===== src/rtl/gpgpu_sched_pkg.sv =====
// Shared types and sizing helpers for the SIMT warp scheduling blocks.
package gpgpu_sched_pkg;

    localparam int NUM_WARPS_DEF = 8;

    function automatic int warp_id_w(input int n);
        return $clog2(n);
    endfunction

    localparam int WARP_ID_W_DEF = warp_id_w(NUM_WARPS_DEF);

    typedef logic [WARP_ID_W_DEF-1:0] warp_id_t;

endpackage


===== src/rtl/warp_rr_pick.sv =====
// Combinational round-robin selector: lowest eligible warp above last_ptr,
// falling back to the lowest eligible warp overall.
module warp_rr_pick
    import gpgpu_sched_pkg::*;
#(
    parameter int NUM_WARPS = NUM_WARPS_DEF,
    parameter int WARP_ID_W = warp_id_w(NUM_WARPS)
) (
    input  logic [NUM_WARPS-1:0] eligible,
    input  logic [WARP_ID_W-1:0] last_ptr,
    output logic [WARP_ID_W-1:0] pick,
    output logic                 pick_valid
);

    logic [NUM_WARPS-1:0] hi_mask;
    logic [NUM_WARPS-1:0] hi;

    function automatic logic [WARP_ID_W-1:0] lowest_idx(input logic [NUM_WARPS-1:0] v);
        logic [WARP_ID_W-1:0] idx;
        idx = '0;
        // Scanning downward leaves the lowest set index as the final write.
        for (int i = NUM_WARPS - 1; i >= 0; i--) begin
            if (v[i]) idx = WARP_ID_W'(i);
        end
        return idx;
    endfunction

    always_comb begin
        // NOTE: every always_comb output gets a default first so no latch is inferred.
        hi_mask = '0;
        for (int i = 0; i < NUM_WARPS; i++) begin
            hi_mask[i] = (WARP_ID_W'(i) > last_ptr);
        end
    end

    assign hi         = eligible & hi_mask;
    assign pick       = (|hi) ? lowest_idx(hi) : lowest_idx(eligible);
    assign pick_valid = |eligible;

endmodule


===== src/rtl/warp_issue_scheduler.sv =====
// Round-robin warp issue scheduler with per-warp busy tracking and a
// registered valid/ready issue slot toward the operand-collect stage.
module warp_issue_scheduler
    import gpgpu_sched_pkg::*;
#(
    parameter int NUM_WARPS = NUM_WARPS_DEF,
    parameter int WARP_ID_W = warp_id_w(NUM_WARPS)
) (
    input  logic                 clk,
    input  logic                 rst,
    input  logic                 flush,
    input  logic [NUM_WARPS-1:0] warp_ready,
    input  logic [NUM_WARPS-1:0] warp_release,
    output logic                 issue_valid,
    input  logic                 issue_ready,
    output logic [WARP_ID_W-1:0] issue_warp_id,
    output logic [NUM_WARPS-1:0] busy_mask
);

    localparam logic [NUM_WARPS-1:0] ONE = {{(NUM_WARPS-1){1'b0}}, 1'b1};
    localparam logic [WARP_ID_W-1:0] LAST_INIT = WARP_ID_W'(NUM_WARPS - 1);

    logic [NUM_WARPS-1:0] busy;
    logic [WARP_ID_W-1:0] last_ptr;
    logic [NUM_WARPS-1:0] eligible;
    logic [WARP_ID_W-1:0] pick;
    logic                 pick_valid;
    logic                 slot_free;
    logic                 load;
    logic [NUM_WARPS-1:0] held_mask;
    logic [NUM_WARPS-1:0] release_eff;
    logic [NUM_WARPS-1:0] load_mask;

    assign eligible  = warp_ready & ~busy;
    assign slot_free = ~issue_valid | issue_ready;
    assign load      = slot_free & pick_valid;

    // The warp sitting in the slot (fired or not) cannot be released yet.
    assign held_mask   = issue_valid ? (ONE << issue_warp_id) : '0;
    assign release_eff = warp_release & busy & ~held_mask;
    assign load_mask   = load ? (ONE << pick) : '0;

    warp_rr_pick #(
        .NUM_WARPS (NUM_WARPS),
        .WARP_ID_W (WARP_ID_W)
    ) u_pick (
        .eligible   (eligible),
        .last_ptr   (last_ptr),
        .pick       (pick),
        .pick_valid (pick_valid)
    );

    // NOTE: sequential state uses non-blocking assignments so all registers
    // sample the same pre-edge values.
    always_ff @(posedge clk) begin
        if (rst || flush) begin
            issue_valid   <= 1'b0;
            issue_warp_id <= '0;
            busy          <= '0;
            last_ptr      <= LAST_INIT;
        end else begin
            busy <= (busy & ~release_eff) | load_mask;
            if (slot_free) begin
                issue_valid <= pick_valid;
                if (pick_valid) begin
                    issue_warp_id <= pick;
                    last_ptr      <= pick;
                end
            end
        end
    end

    assign busy_mask = busy;

endmodule


===== config.mk =====
export PLATFORM = asap7
export DESIGN_NAME = warp_issue_scheduler
export DESIGN_NICKNAME = d
export VERILOG_FILES = /design/src/rtl/gpgpu_sched_pkg.sv /design/src/rtl/warp_rr_pick.sv /design/src/rtl/warp_issue_scheduler.sv
export SDC_FILE = /design/constraint.sdc
export NUM_CORES = 1
export LEC_CHECK = 0
export ABC_AREA = 1
export BUFFER_PORTS_ARGS = -buffer_cell BUFx2_ASAP7_75t_R
export CORE_MARGIN = 1.5
export CORE_UTILIZATION = 45
export CORNER = BC
export CTS_BUF_LIST = BUFx8_ASAP7_75t_R
export CTS_CLUSTER_SIZE = 14
export DETAILED_ROUTE_END_ITERATION = 6
export MAX_ROUTING_LAYER = M5
export PLACE_DENSITY = 0.69
export SLEW_MARGIN = 20
export SYNTH_ARGS = -nofsm -noshare
export SYNTH_HDL_FRONTEND = slang
export SYNTH_SLANG_ARGS = --single-unit

===== constraint.sdc =====
# times in ps, capacitances in fF
create_clock -name clk -period 580 [get_ports clk]
set_input_delay 29 -clock clk [delete_from_list [all_inputs] [get_ports clk]]
set_output_delay 29 -clock clk [all_outputs]
set_load 5 [all_outputs]

Word-level counts from Yosys, hierarchy flattened
Index checks and enable logic that the tools add are counted.

Output and inout port bits: 12. Bits of input ports: 20. Bits in latches: 0. Memories kept: 0. Logic and storage cells: 48. Memory bits (read-only): 0. Bits in registers: 15. Bits in writable memories: 0.

Reduce and logical (&&, ||, !) cells: 4. Shifts and indexed selects: 2. Magnitude comparators: 7. Bitwise gates (word level): 12. Multiply operators: 0. $add $sub $neg: 0. Divide/modulo/power cells: 0. Mux-type cells: 19. Equality and inequality tests: 0.

Operators by type and width (count): 3-bit 2-to-1 mux (17); 8-bit AND (5); 8-bit NOT (3); 8-bit 2-to-1 mux (2); 8-bit OR reduction (2); 1-bit by 3-bit << shifter with 8-bit output (first input constant) (2); 3-bit greater-than comparator (first input constant) (4); 8-bit OR (1); 2-bit by 3-bit greater-than comparator with 1-bit output (first input constant) (2); 1-bit by 3-bit greater-than comparator with 1-bit output (first input constant) (1); 2-bit AND reduction (1); 1-bit AND (1); 1-bit logical OR (1); 1-bit NOT (1); 1-bit OR (1).

Depth between registers and ports, before layout
Gate-level depths: netlist of run 1.

Word-level depth: 15. Gate-level depth with buffers: 12. Depth with buffers taken out: 11.

By module
Synthesis of run 1 repeated with hierarchy kept, for this count alone.

Cells, all modules: 168. Area, all modules: 18.590 sq um.

Modules (own cells, without submodules): warp_issue_scheduler (cells an instance 114, times used 1, sequential area each 4.374 sq um, area each 12.772 sq um); warp_rr_pick (cells an instance 54, times used 1, sequential area each 0.000 sq um, area each 5.817 sq um).

Least setup slack after synthesis of run 1
Ideal clock, no wire load.

Kind: register to register. Start point: register busy[7] (netlist: busy_mask[7]). End point: register busy[4] (netlist: busy_mask[4]). Data required time: 568.4 ps. Cell stages (with the launch flop): 9. Buffers on the path: 1. Setup time: 11.6 ps. Data arrival time: 183.3 ps. Clock period less this slack: 194.9 ps. Path slack: 385.1 ps. Cells stage by stage: DFFHQNx1 -> NAND2x2 -> AND2x2 -> AND3x1 -> AO21x1 -> BUFx3 -> NOR2x1 -> NAND3x1 -> AOI21x1.

Cells in the longest elaborated chain, start to end: 15. Elaborated cells on any way between the ends: 26. Those cells by class: 1 x shift; 18 x mux; 5 x bitwise; 2 x reduce/logical.

RTL lines: start, declared (RTL line warp_issue_scheduler.sv:23) `logic [NUM_WARPS-1:0] busy;`; start signal, assigned (RTL line warp_issue_scheduler.sv:62) `busy <= (busy & ~release_eff) | load_mask;`; 8-bit NOT * (RTL line warp_issue_scheduler.sv:34) `assign eligible = warp_ready & ~busy;`; 8-bit AND * (RTL line warp_issue_scheduler.sv:34); 8-bit AND (RTL line warp_rr_pick.sv:36) `assign hi = eligible & hi_mask;`; 3-bit 2-to-1 mux (8 in a row) (RTL line warp_rr_pick.sv:23) `if (v[i]) idx = WARP_ID_W'(i);`; 3-bit 2-to-1 mux (RTL line warp_rr_pick.sv:37) `assign pick = (|hi) ? lowest_idx(hi) : lowest_idx(eligible);`; 1-bit by 3-bit << shifter with 8-bit output (RTL line warp_issue_scheduler.sv:41) `assign load_mask = load ? (ONE << pick) : '0;`; 8-bit 2-to-1 mux * (RTL line warp_issue_scheduler.sv:41); 8-bit OR * (RTL line warp_issue_scheduler.sv:62).

Mark *: on every way between the ends. The rest lies on a longest branch, timed or not. A chain may end at the register's enable or synchronous reset.

Worst setup path after layout of run 1
Ends and elaborated chain as after synthesis.

==> impl_metrics.env, run 1 <==
export IMPL_cp_arrival_ps=247
export IMPL_dieArea_um2=87.0
export IMPL_grt_pass1_vias=1425
export IMPL_wl_per_cell_um=1.61
export IMPL_syn_inst=158
export IMPL_antenna_cells=0
export IMPL_p_seq_share_pct=32.9
export IMPL_cp_start_kind="flop"
export IMPL_powerDensity_nw_per_um2=6910
export IMPL_dr_pass1_iters=2
export IMPL_post_cts_setup_buffers=0
export IMPL_setup_viol=0
export IMPL_dr_total_vias=1361
export IMPL_wl_um=373
export IMPL_cts_sinks=15
export IMPL_postPlaceCellArea_um2=21.0
export IMPL_setup_slack_ps=362
export IMPL_pre_cts_ws_ps=357
export IMPL_synth_top_cell_area_share_pct=24.3
export IMPL_cts_buffers_inserted=3
export IMPL_port_buffers=31
export IMPL_setup_tns_ps=0
export IMPL_yosys_area_top_type="DFFHQNx1"
export IMPL_share_comb_of_total_power_pct=41.4
export IMPL_fin_skew_ps=1.72
export IMPL_fmax_ghz=4.58
export IMPL_startpoint="busy_mask[7]$_SDFF_PP0_"
export IMPL_synth_seq_area_share_pct=24.3
export IMPL_cp_end_kind="flop"
export IMPL_tightest_slew_ps=94.7
export IMPL_ys_warn_count=1
export IMPL_die_x_um=9.33
export IMPL_ant_nets=0
export IMPL_cts_root_buffer="BUFx8"
export IMPL_power_frac_clock_pct=25.7
export IMPL_crit_fanout=8
export IMPL_vdd_drop_max_mv=2.07
export IMPL_synth_distinct_cells=23
export IMPL_dpl_hpwl_um=325
export IMPL_clk_pin_slew_ps=11
export IMPL_ctsResizeCount=0
export IMPL_start_util_pct=48.4
export IMPL_final_area_um2=21.6
export IMPL_syn2layout_area_growth_pct=20.0
export IMPL_hold_path_class="primary input to flop"
export IMPL_clk_latency_ps=34
export IMPL_reg2reg_slack_ps=362
export IMPL_die_h_um=9.33
export IMPL_hold_viol=0
export IMPL_grt_ovfl_total=0
export IMPL_cts_tree="done"
export IMPL_maxCapViolCount=0
export IMPL_period_needed_ps=218
export IMPL_cp_slowest_cell="DFFHQNx1"
export IMPL_cpPeakStageDelay_ps=46
export IMPL_grt_max_degree=12
export IMPL_grt_total_usage_pct=7.19
export IMPL_rsz0062_at_grt="no"
export IMPL_min_to="busy_mask[7]$_SDFF_PP0_"
export IMPL_htreeDepth=1
export IMPL_reg2regPathDepth=7
export IMPL_status="finished, final reports clean"
export IMPL_io_pins=32
export IMPL_place_gp_congestion=0.557
export IMPL_synthTopCellsByArea="DFFHQNx1, AOI21x1, NAND2x1"
export IMPL_crit_type="flop to flop"
export IMPL_min_delay_start="warp_release[7]"
export IMPL_hold_buffers=0
export IMPL_drt_iter0_drc=31
export IMPL_core_um2=37.2
export IMPL_p_switching_uw=59.9
export IMPL_crit_reg2reg_launch="busy_mask[7]$_SDFF_PP0_"
export IMPL_ys_ff_latch=15
export IMPL_fin_crit_sh_pct=37.6
export IMPL_nets=209
export IMPL_rows=22
export IMPL_min_path_cells=3
export IMPL_slew_headroom_pct=70.4
export IMPL_required_ps=608
export IMPL_synth_area_um2=18.0
export IMPL_switching_share_pct=40.1
export IMPL_viasPerCell=5.87
export IMPL_rr_endpoint="busy_mask[4]$_SDFF_PP0_"
export IMPL_drc_errors=0
export IMPL_drive_gt1_share_pct=31.9
export IMPL_path_cells="NAND2x2 > AND2x2 > AND3x1 > AO21x1 > NOR2x1 > NAND3x1 > AOI21x1"
export IMPL_cellLeakagePower_nw=12.8
export IMPL_worst_hold_slack_ps=14.1
export IMPL_grt_pass1_wl_um=608
export IMPL_p_int_uw=89.4
export IMPL_drv_slew=0
export IMPL_cts_max_path_buffers=2
export IMPL_syn_nets=178
export IMPL_synth_avg_cell_area_um2=0.114
cells in the final DEF, fill, tap and decap left out:
cell type	n
AND2x2	7
AND3x1	1
AO21x1	13
AOI211x1	1
AOI21x1	18
BUFx2	31
BUFx8	3
DFFHQNx1	15
INVx1	27
INVx2	3
NAND2x1	17
NAND2x2	4
NAND3x1	5
NOR2x1	10
NOR2x2	8
NOR3x1	1
OA21x2	2
OAI21x1	11
OAI22x1	1
OR2x2	1
OR3x2	1
OR4x1	8
sequential cells by signal, summed over array words and instances, names as in the netlist:
signal / count
busy_mask: 8
issue_valid: 1
issue_warp_id: 3
last_ptr: 3
metal layers:
metal	global-route usage, %	share of wire [%]	wire, µm	up-vias
M4	1.68	6.2	23	26
M1	-	-	-	571
M7	-	0	0	-
M2	10.4	38	140	700
M3	11.1	47	177	64
M5	3.81	8.6	32	0
M6	-	0	0	0
kinds of logic (layout without fill, tap and decap cells):
kind of cell | Yosys count | after routing | share of synthesized area (%)
and+or+nand+nor | 63 | 63 | 37.6
DFF | 15 | 15 | 24.3
buffers and inverters | 34 | 64 | 10.1
AOI/OAI and AO/OA | 46 | 46 | 28.0
Yosys cell counts:
cell type,n
BUFx3,1
OR2x2,1
NOR2x2,8
OR4x1,8
INVx2,2
INVx1,27
OAI21x1,11
OAI22x1,1
OA21x2,2
BUFx2,2
NOR2x1,10
BUFx6f,2
NAND2x2,4
NAND2x1,17
DFFHQNx1,15
NOR3x1,1
OR3x2,1
AOI21x1,18
AO21x1,13
AND2x2,7
AND3x1,1
AOI211x1,1
NAND3x1,5
power groups by stage:
| stage | logic, mW | registers [mW] | clock network, mW |
|---|---|---|---|
| global route | 0.0649 | 0.0495 | 0.0395 |
| global placement | 0.0619 | 0.0502 | 0 |
| finish | 0.0619 | 0.0492 | 0.0383 |
| CTS | 0.0625 | 0.0492 | 0.0384 |
| floorplan | 0.0557 | 0.0481 | 0 |
| detailed placement | 0.0623 | 0.0503 | 0 |
worst max-delay path: cells and delay by family, from the launching register on:
family / cells / cell delay (ps)
AO/OA/AOI/OAI: 2 / 44
flip-flops: 1 / 46
AND/OR/NAND/NOR: 5 / 120
layout make-up:
cell class,count,area [µm²]
Clock buffer,3,0.525
Clock inverter,1,0.0583
Fill cell,228,15.6
Inverter,29,1.30
Multi-Input combinational cell,109,11.8
Sequential cell,15,4.37
Tap cell,44,1.28
Timing Repair Buffer,31,2.26
how the worst max path moves through the flow:
stage / to / cells after the start
3_5_place_dp: busy_mask[6]$_SDFF_PP0_ / 7
6_report: busy_mask[4]$_SDFF_PP0_ / 7
5_1_grt: busy_mask[1]$_SDFF_PP0_ / 10
3_3_place_gp: busy_mask[6]$_SDFF_PP0_ / 7
4_1_cts: busy_mask[1]$_SDFF_PP0_ / 10
2_1_floorplan: busy_mask[4]$_SDFF_PP0_ / 8
stage by stage:
step | utilization, % | cells | power, mW
detailed placement | 56.5 | 228 | 0.113
finish | 58.1 | 232 | 0.149
global placement | 56.5 | 228 | 0.112
floorplan | - | 158 | 0.104
global route | 58.1 | 232 | 0.154
CTS | 58.1 | 232 | 0.150
No activity file was read; power rests on OpenSTA's default activity.
==> run 2: changes to the inputs <==
Settings changed: ABC_AREA 1 to 0, PLACE_DENSITY 0.69 to 0.73.
Clock period 580 ps to 180 ps, I/O delays scaled along.
==> impl_metrics.env, run 2 <==
export IMPL_cellLeakagePower_nw=14.3
export IMPL_fmax_ghz=5.05
export IMPL_setup_tns_ps=-167
export IMPL_async_reset_ff_share_pct=0
export IMPL_drc_errors=0
export IMPL_largest_reg_flops=8
export IMPL_cp_arrival_ps=230
export IMPL_fin_skew_ps=1.24
export IMPL_post_cts_setup_buffers=0
export IMPL_wl_m2_um=134
export IMPL_min_path_cells=3
export IMPL_hold_viol=0
export IMPL_yosys_cell_count_top_type="INVx1"
export IMPL_crit_fanout=6
export IMPL_synthTopCellsByArea="DFFHQNx1, OAI21x1, AND2x2"
export IMPL_vdd_drop_max_mv=5.50
export IMPL_clk_latency_ps=33
export IMPL_port_buffers=31
export IMPL_finalPower_uw=462
export IMPL_maxCapViolCount=0
export IMPL_min_delay_start="issue_ready"
export IMPL_synth_top_cell_area_share_pct=27.3
export IMPL_m4_length_um=38
export IMPL_synth_comb_area_leader="compound AO/OA/AOI/OAI gates"
export IMPL_synthAdderAreaFrac_pct=0
export IMPL_die_x_um=8.97
export IMPL_synth_xor_area_share_pct=0
export IMPL_synth_common_cells="INVx1, DFFHQNx1, AND2x2"
export IMPL_rsz0062_at_grt="yes"
export IMPL_tightest_slew_ps=96.3
export IMPL_setup_viol=14
export IMPL_syn_nets=151
export IMPL_drv_slew=0
export IMPL_path_cells="OR3x1 > AND2x2 > AO222x2 > AND3x2 > OR4x1 > OA211x2"
export IMPL_violations="negative setup slack"
export IMPL_yosys_area_top_type="DFFHQNx1"
export IMPL_ys_warn_count=1
export IMPL_status="finished with violations"
export IMPL_postPlaceCellArea_um2=20.8
export IMPL_setup_slack_ps=-18.1
export IMPL_layout_commonest_cell="BUFx2"
export IMPL_slew_headroom_pct=69.9
export IMPL_start_util_pct=47.6
export IMPL_synth_avg_cell_area_um2=0.122
export IMPL_ant_nets=0
export IMPL_cpPeakStageDelay_ps=49
export IMPL_dieArea_um2=80.4
export IMPL_crit_reg2reg_launch="last_ptr[1]$_SDFFE_PP1P_"
export IMPL_clk_pin_slew_ps=10
export IMPL_period_needed_ps=198
export IMPL_ys_ff_latch=15
export IMPL_synth_flop_cell="DFFHQNx1"
export IMPL_drt_iter0_drc=36
export IMPL_final_area_um2=22.0
export IMPL_cp_end_kind="flop"
export IMPL_syn_inst=131
export IMPL_core_um2=33.7
export IMPL_drive_gt1_share_pct=52.7
export IMPL_hold_path_class="primary input to flop"
export IMPL_grt_ovfl_total=0
export IMPL_cts_tree="done"
export IMPL_grt_pass1_vias=1421
export IMPL_place_gp_congestion=0.579
export IMPL_mostFrequentLayoutCells="BUFx2, INVx1, BUFx3"
export IMPL_antenna_cells=0
export IMPL_synth_simple_area_share_pct=26.9
export IMPL_synth_compound_area_share_pct=38.7
export IMPL_required_ps=212
export IMPL_dr_pass1_iters=3
export IMPL_dr_total_vias=1494
export IMPL_cts_buffers_inserted=3
export IMPL_die_h_um=8.97
export IMPL_pre_cts_ws_ps=-24.4
export IMPL_synth_distinct_cells=33
export IMPL_cts_root_buffer="BUFx8"
export IMPL_syn2layout_area_growth_pct=37.0
export IMPL_grt_total_usage_pct=8.31
export IMPL_rows=21
export IMPL_htreeDepth=1
export IMPL_synth_seq_area_share_pct=27.3
export IMPL_cts_max_path_buffers=2
export IMPL_cp_slowest_cell="DFFHQNx2"
export IMPL_grt_max_degree=23
export IMPL_utilization_pct=65.2
export IMPL_crit_type="flop to flop"
export IMPL_routed_wl_m3_um=205
export IMPL_fill_cells=170
export IMPL_powerDensity_nw_per_um2=21000
export IMPL_reg2reg_slack_ps=-18
export IMPL_synth_area_um2=16.0
export IMPL_cp_start_kind="flop"
export IMPL_io_pins=32
export IMPL_grt_pass1_wl_um=644
export IMPL_wl_per_cell_um=1.75
export IMPL_reg2regPathDepth=6
export IMPL_viasPerCell=6.50
export IMPL_dpl_hpwl_um=332
export IMPL_rr_endpoint="issue_warp_id[0]$_SDFFE_PP0P_"
export IMPL_fin_crit_sh_pct=110
export IMPL_wl_um=403
export IMPL_cts_sinks=15
export IMPL_min_to="issue_valid$_SDFFE_PP0P_"
export IMPL_nets=209
run 2: changes by cell type in the layout (fill, tap and decap cells not counted), sizes merged, moves of 6 or more:
cell,delta
INV,-12
NOR2,-13
AOI21,-16
AO32,+9
BUF,+26
OR4,-6
NAND2,-11
OA211,+6
run 2: area by class of cell:
type	instances	area, µm²	share of cell area (%)
multi-input cells	95	10.6	48.0
repair buffers	57	4.48	20.4
flip-flops and latches	15	4.39	20.0
well taps	42	1.22	5.57
inverters	17	0.744	3.38
clock buffers	3	0.525	2.39
clock inverters	1	0.0583	0.265
run 2: where the power goes:
group	switching [mW]	leakage, nW	internal (mW)
sequential	0.0120	2.39	0.142
combinational	0.0948	11.4	0.0899
clock	0.0465	0.489	0.0772
total	0.153	14.3	0.309
run 2: critical path, delay by kind of cell, from the launching register on:
kind / cells / cell delay, ps
AND/OR/NAND/NOR: 4 / 90
AO/OA/AOI/OAI: 2 / 56
flip-flops: 1 / 49
run 2: cells by family after synthesis:
family                 count (synthesis)
AND/OR/NAND/NOR                       44
flip-flops                            15
AO/OA/AOI/OAI                         51
buffers and inverters                 21
run 2: stage by stage:
step / hold WS [ps] / instances
3_3_place_gp: 28.3 / 218
2_1_floorplan: 15.3 / 131
3_5_place_dp: 28.7 / 218
5_1_grt: 1.02 / 230
6_report: 0.646 / 230
4_1_cts: 0.476 / 230
run 2: timing repair:
action                                  in CTS  in global routing
pin swaps                                    5                  4
endpoints found under the setup margin      13                 14
endpoints found under the hold margin        8                  0
cloned                                       0                  0
hold buffers                                 8                  0
resized for setup                            1                  0
run 2: how the worst max path moves through the flow:
stage | to | slack (ps) | cells past startpoint | startpoint
6_report | issue_warp_id[0]$_SDFFE_PP0P_ | -18 | 6 | last_ptr[1]$_SDFFE_PP1P_
5_1_grt | issue_warp_id[0]$_SDFFE_PP0P_ | -22 | 6 | last_ptr[1]$_SDFFE_PP1P_
4_1_cts | issue_warp_id[0]$_SDFFE_PP0P_ | -18 | 6 | last_ptr[1]$_SDFFE_PP1P_
3_5_place_dp | busy_mask[7]$_SDFF_PP0_ | -24 | 7 | last_ptr[1]$_SDFFE_PP1P_
3_3_place_gp | busy_mask[7]$_SDFF_PP0_ | -21 | 7 | last_ptr[1]$_SDFFE_PP1P_
2_1_floorplan | issue_warp_id[0]$_SDFFE_PP0P_ | -19 | 6 | last_ptr[1]$_SDFFE_PP1P_
run 2: layer usage:
layer	global-route usage [%]	up-vias	part of all wire, %
M2	12.3	775	33
M4	2.24	28	9.4
M6	-	0	0
M7	-	-	0
M5	2.70	0	6.2
M3	13.6	94	51
M1	-	597	-
==> run 3: changes to the inputs <==
Settings changed: GPL_TIMING_DRIVEN set to 0.
==> impl_metrics.env, run 3 (synthesized netlist as in run 2, its figures left out) <==
export IMPL_cp_arrival_ps=234
export IMPL_dpl_hpwl_um=312
export IMPL_cts_tree="done"
export IMPL_routed_wl_m3_um=190
export IMPL_mostFrequentLayoutCells="BUFx2, INVx1, DFFHQNx1"
export IMPL_rows=21
export IMPL_fill_cells=192
export IMPL_grt_pass1_wl_um=604
export IMPL_fin_skew_ps=1.30
export IMPL_largest_reg_flops=8
export IMPL_die_x_um=8.97
export IMPL_htreeDepth=1
export IMPL_crit_type="flop to flop"
export IMPL_cp_start_kind="flop"
export IMPL_crit_reg2reg_launch="last_ptr[1]$_SDFFE_PP1P_"
export IMPL_drc_errors=0
export IMPL_utilization_pct=62.6
export IMPL_cpPeakStageDelay_ps=51
export IMPL_slew_headroom_pct=87.6
export IMPL_rsz0062_at_grt="yes"
export IMPL_start_util_pct=47.6
export IMPL_antenna_cells=0
export IMPL_powerDensity_nw_per_um2=21200
export IMPL_port_buffers=31
export IMPL_min_delay_start="issue_ready"
export IMPL_fin_crit_sh_pct=113
export IMPL_grt_total_usage_pct=7.77
export IMPL_final_area_um2=21.1
export IMPL_clk_pin_slew_ps=10
export IMPL_drv_slew=0
export IMPL_drt_iter0_drc=35
export IMPL_cellLeakagePower_nw=13.1
export IMPL_fmax_ghz=4.91
export IMPL_reg2reg_slack_ps=-24
export IMPL_m4_length_um=35
export IMPL_min_path_cells=3
export IMPL_layout_commonest_cell="BUFx2"
export IMPL_multi_input_area_um2=10.6
export IMPL_io_pins=32
export IMPL_cp_slowest_cell="DFFHQNx2"
export IMPL_grt_pass1_vias=1350
export IMPL_cts_max_path_buffers=2
export IMPL_vdd_drop_max_mv=5.50
export IMPL_drive_gt1_share_pct=50.3
export IMPL_clk_latency_ps=33
export IMPL_cts_buffers_inserted=3
export IMPL_pre_cts_ws_ps=-29.6
export IMPL_rr_endpoint="issue_warp_id[0]$_SDFFE_PP0P_"
export IMPL_period_needed_ps=204
export IMPL_reg2regPathDepth=6
export IMPL_highest_layer="M5"
export IMPL_setup_viol=12
export IMPL_syn2layout_area_growth_pct=31.4
export IMPL_cts_root_buffer="BUFx8"
export IMPL_dr_pass1_iters=3
export IMPL_required_ps=211
export IMPL_postPlaceCellArea_um2=19.6
export IMPL_wl_per_cell_um=1.73
export IMPL_core_um2=33.7
export IMPL_crit_fanout=7
export IMPL_violations="negative setup slack"
export IMPL_grt_max_degree=11
export IMPL_grt_ovfl_total=0
export IMPL_hold_path_class="primary input to flop"
export IMPL_dr_total_vias=1435
export IMPL_setup_tns_ps=-182
export IMPL_hold_viol=0
export IMPL_min_to="issue_valid$_SDFFE_PP0P_"
export IMPL_status="finished with violations"
export IMPL_die_h_um=8.97
export IMPL_cts_sinks=15
export IMPL_seqCellArea_um2=4.42
export IMPL_finalPower_uw=447
export IMPL_path_cells="OR3x1 > AND2x2 > AO222x2 > AND3x2 > OR4x1 > OA211x2"
export IMPL_dieArea_um2=80.4
export IMPL_wl_um=379
export IMPL_ant_nets=0
export IMPL_viasPerCell=6.55
export IMPL_tightest_slew_ps=39.6
export IMPL_setup_slack_ps=-23.7
export IMPL_cp_end_kind="flop"
export IMPL_place_gp_congestion=0.535
export IMPL_wl_m2_um=130
export IMPL_nets=198
export IMPL_maxCapViolCount=0
==> run 3: worst max-delay path by stage <==
stage | start | end | slack [ps] | cells after the start
final | last_ptr[1]$_SDFFE_PP1P_ | issue_warp_id[0]$_SDFFE_PP0P_ | -24 | 6
after global routing | last_ptr[1]$_SDFFE_PP1P_ | issue_warp_id[0]$_SDFFE_PP0P_ | -26 | 6
after CTS | last_ptr[1]$_SDFFE_PP1P_ | issue_warp_id[0]$_SDFFE_PP0P_ | -22 | 6
after detailed placement | last_ptr[1]$_SDFFE_PP1P_ | issue_warp_id[0]$_SDFFE_PP0P_ | -30 | 6
after global placement | last_ptr[1]$_SDFFE_PP1P_ | issue_warp_id[0]$_SDFFE_PP0P_ | -30 | 6
after floorplan | last_ptr[1]$_SDFFE_PP1P_ | issue_warp_id[0]$_SDFFE_PP0P_ | -19 | 6
==> run 3: where the power goes <==
part	switching (mW)	internal [mW]
Clock	0.0430	0.0767
Combinational	0.0911	0.0805
Sequential	0.0134	0.143
Total	0.147	0.300
==> run 3: per-layer routing <==
layer | global-route usage (%) | vias up
M7 | - | -
M6 | - | 0
M1 | - | 575
M3 | 12.5 | 84
M2 | 11.8 | 753
M4 | 1.98 | 23
M5 | 2.65 | 0
==> run 3: layout make-up <==
cell class / count / share of cell area, %
inverter: 17 / 3.53
sequential: 15 / 21.0
buffer: 3 / 1.52
multi-input combinational: 95 / 50.3
timing repair buffer: 43 / 15.2
tap: 42 / 5.81
clock buffer: 3 / 2.49
clock inverter: 1 / 0.208
==> run 3: worst max-delay path, delay by kind of cell, from the launching register on <==
kind             cells  cell delay [ps]
AND/OR/NAND/NOR      4               92
AO/OA/AOI/OAI        2               57
flip-flops           1               51
==> run 3: stage by stage <==
stage | hold WS, ps | cells
after floorplan | 15.3 | 131
after global placement | 27.8 | 204
after detailed placement | 28.3 | 204
after CTS | 0.297 | 218
after global routing | 1.23 | 219
final | 0.199 | 219
==> run 3: timing repair <==
| action | in CTS | in global routing |
|---|---|---|
| gates resized for setup | 3 | 0 |
| setup buffers | 3 | 1 |
| setup endpoints to repair | 13 | 14 |
| pin swaps | 8 | 1 |
| endpoints found under the hold margin | 8 | 0 |
| hold buffers | 8 | 0 |
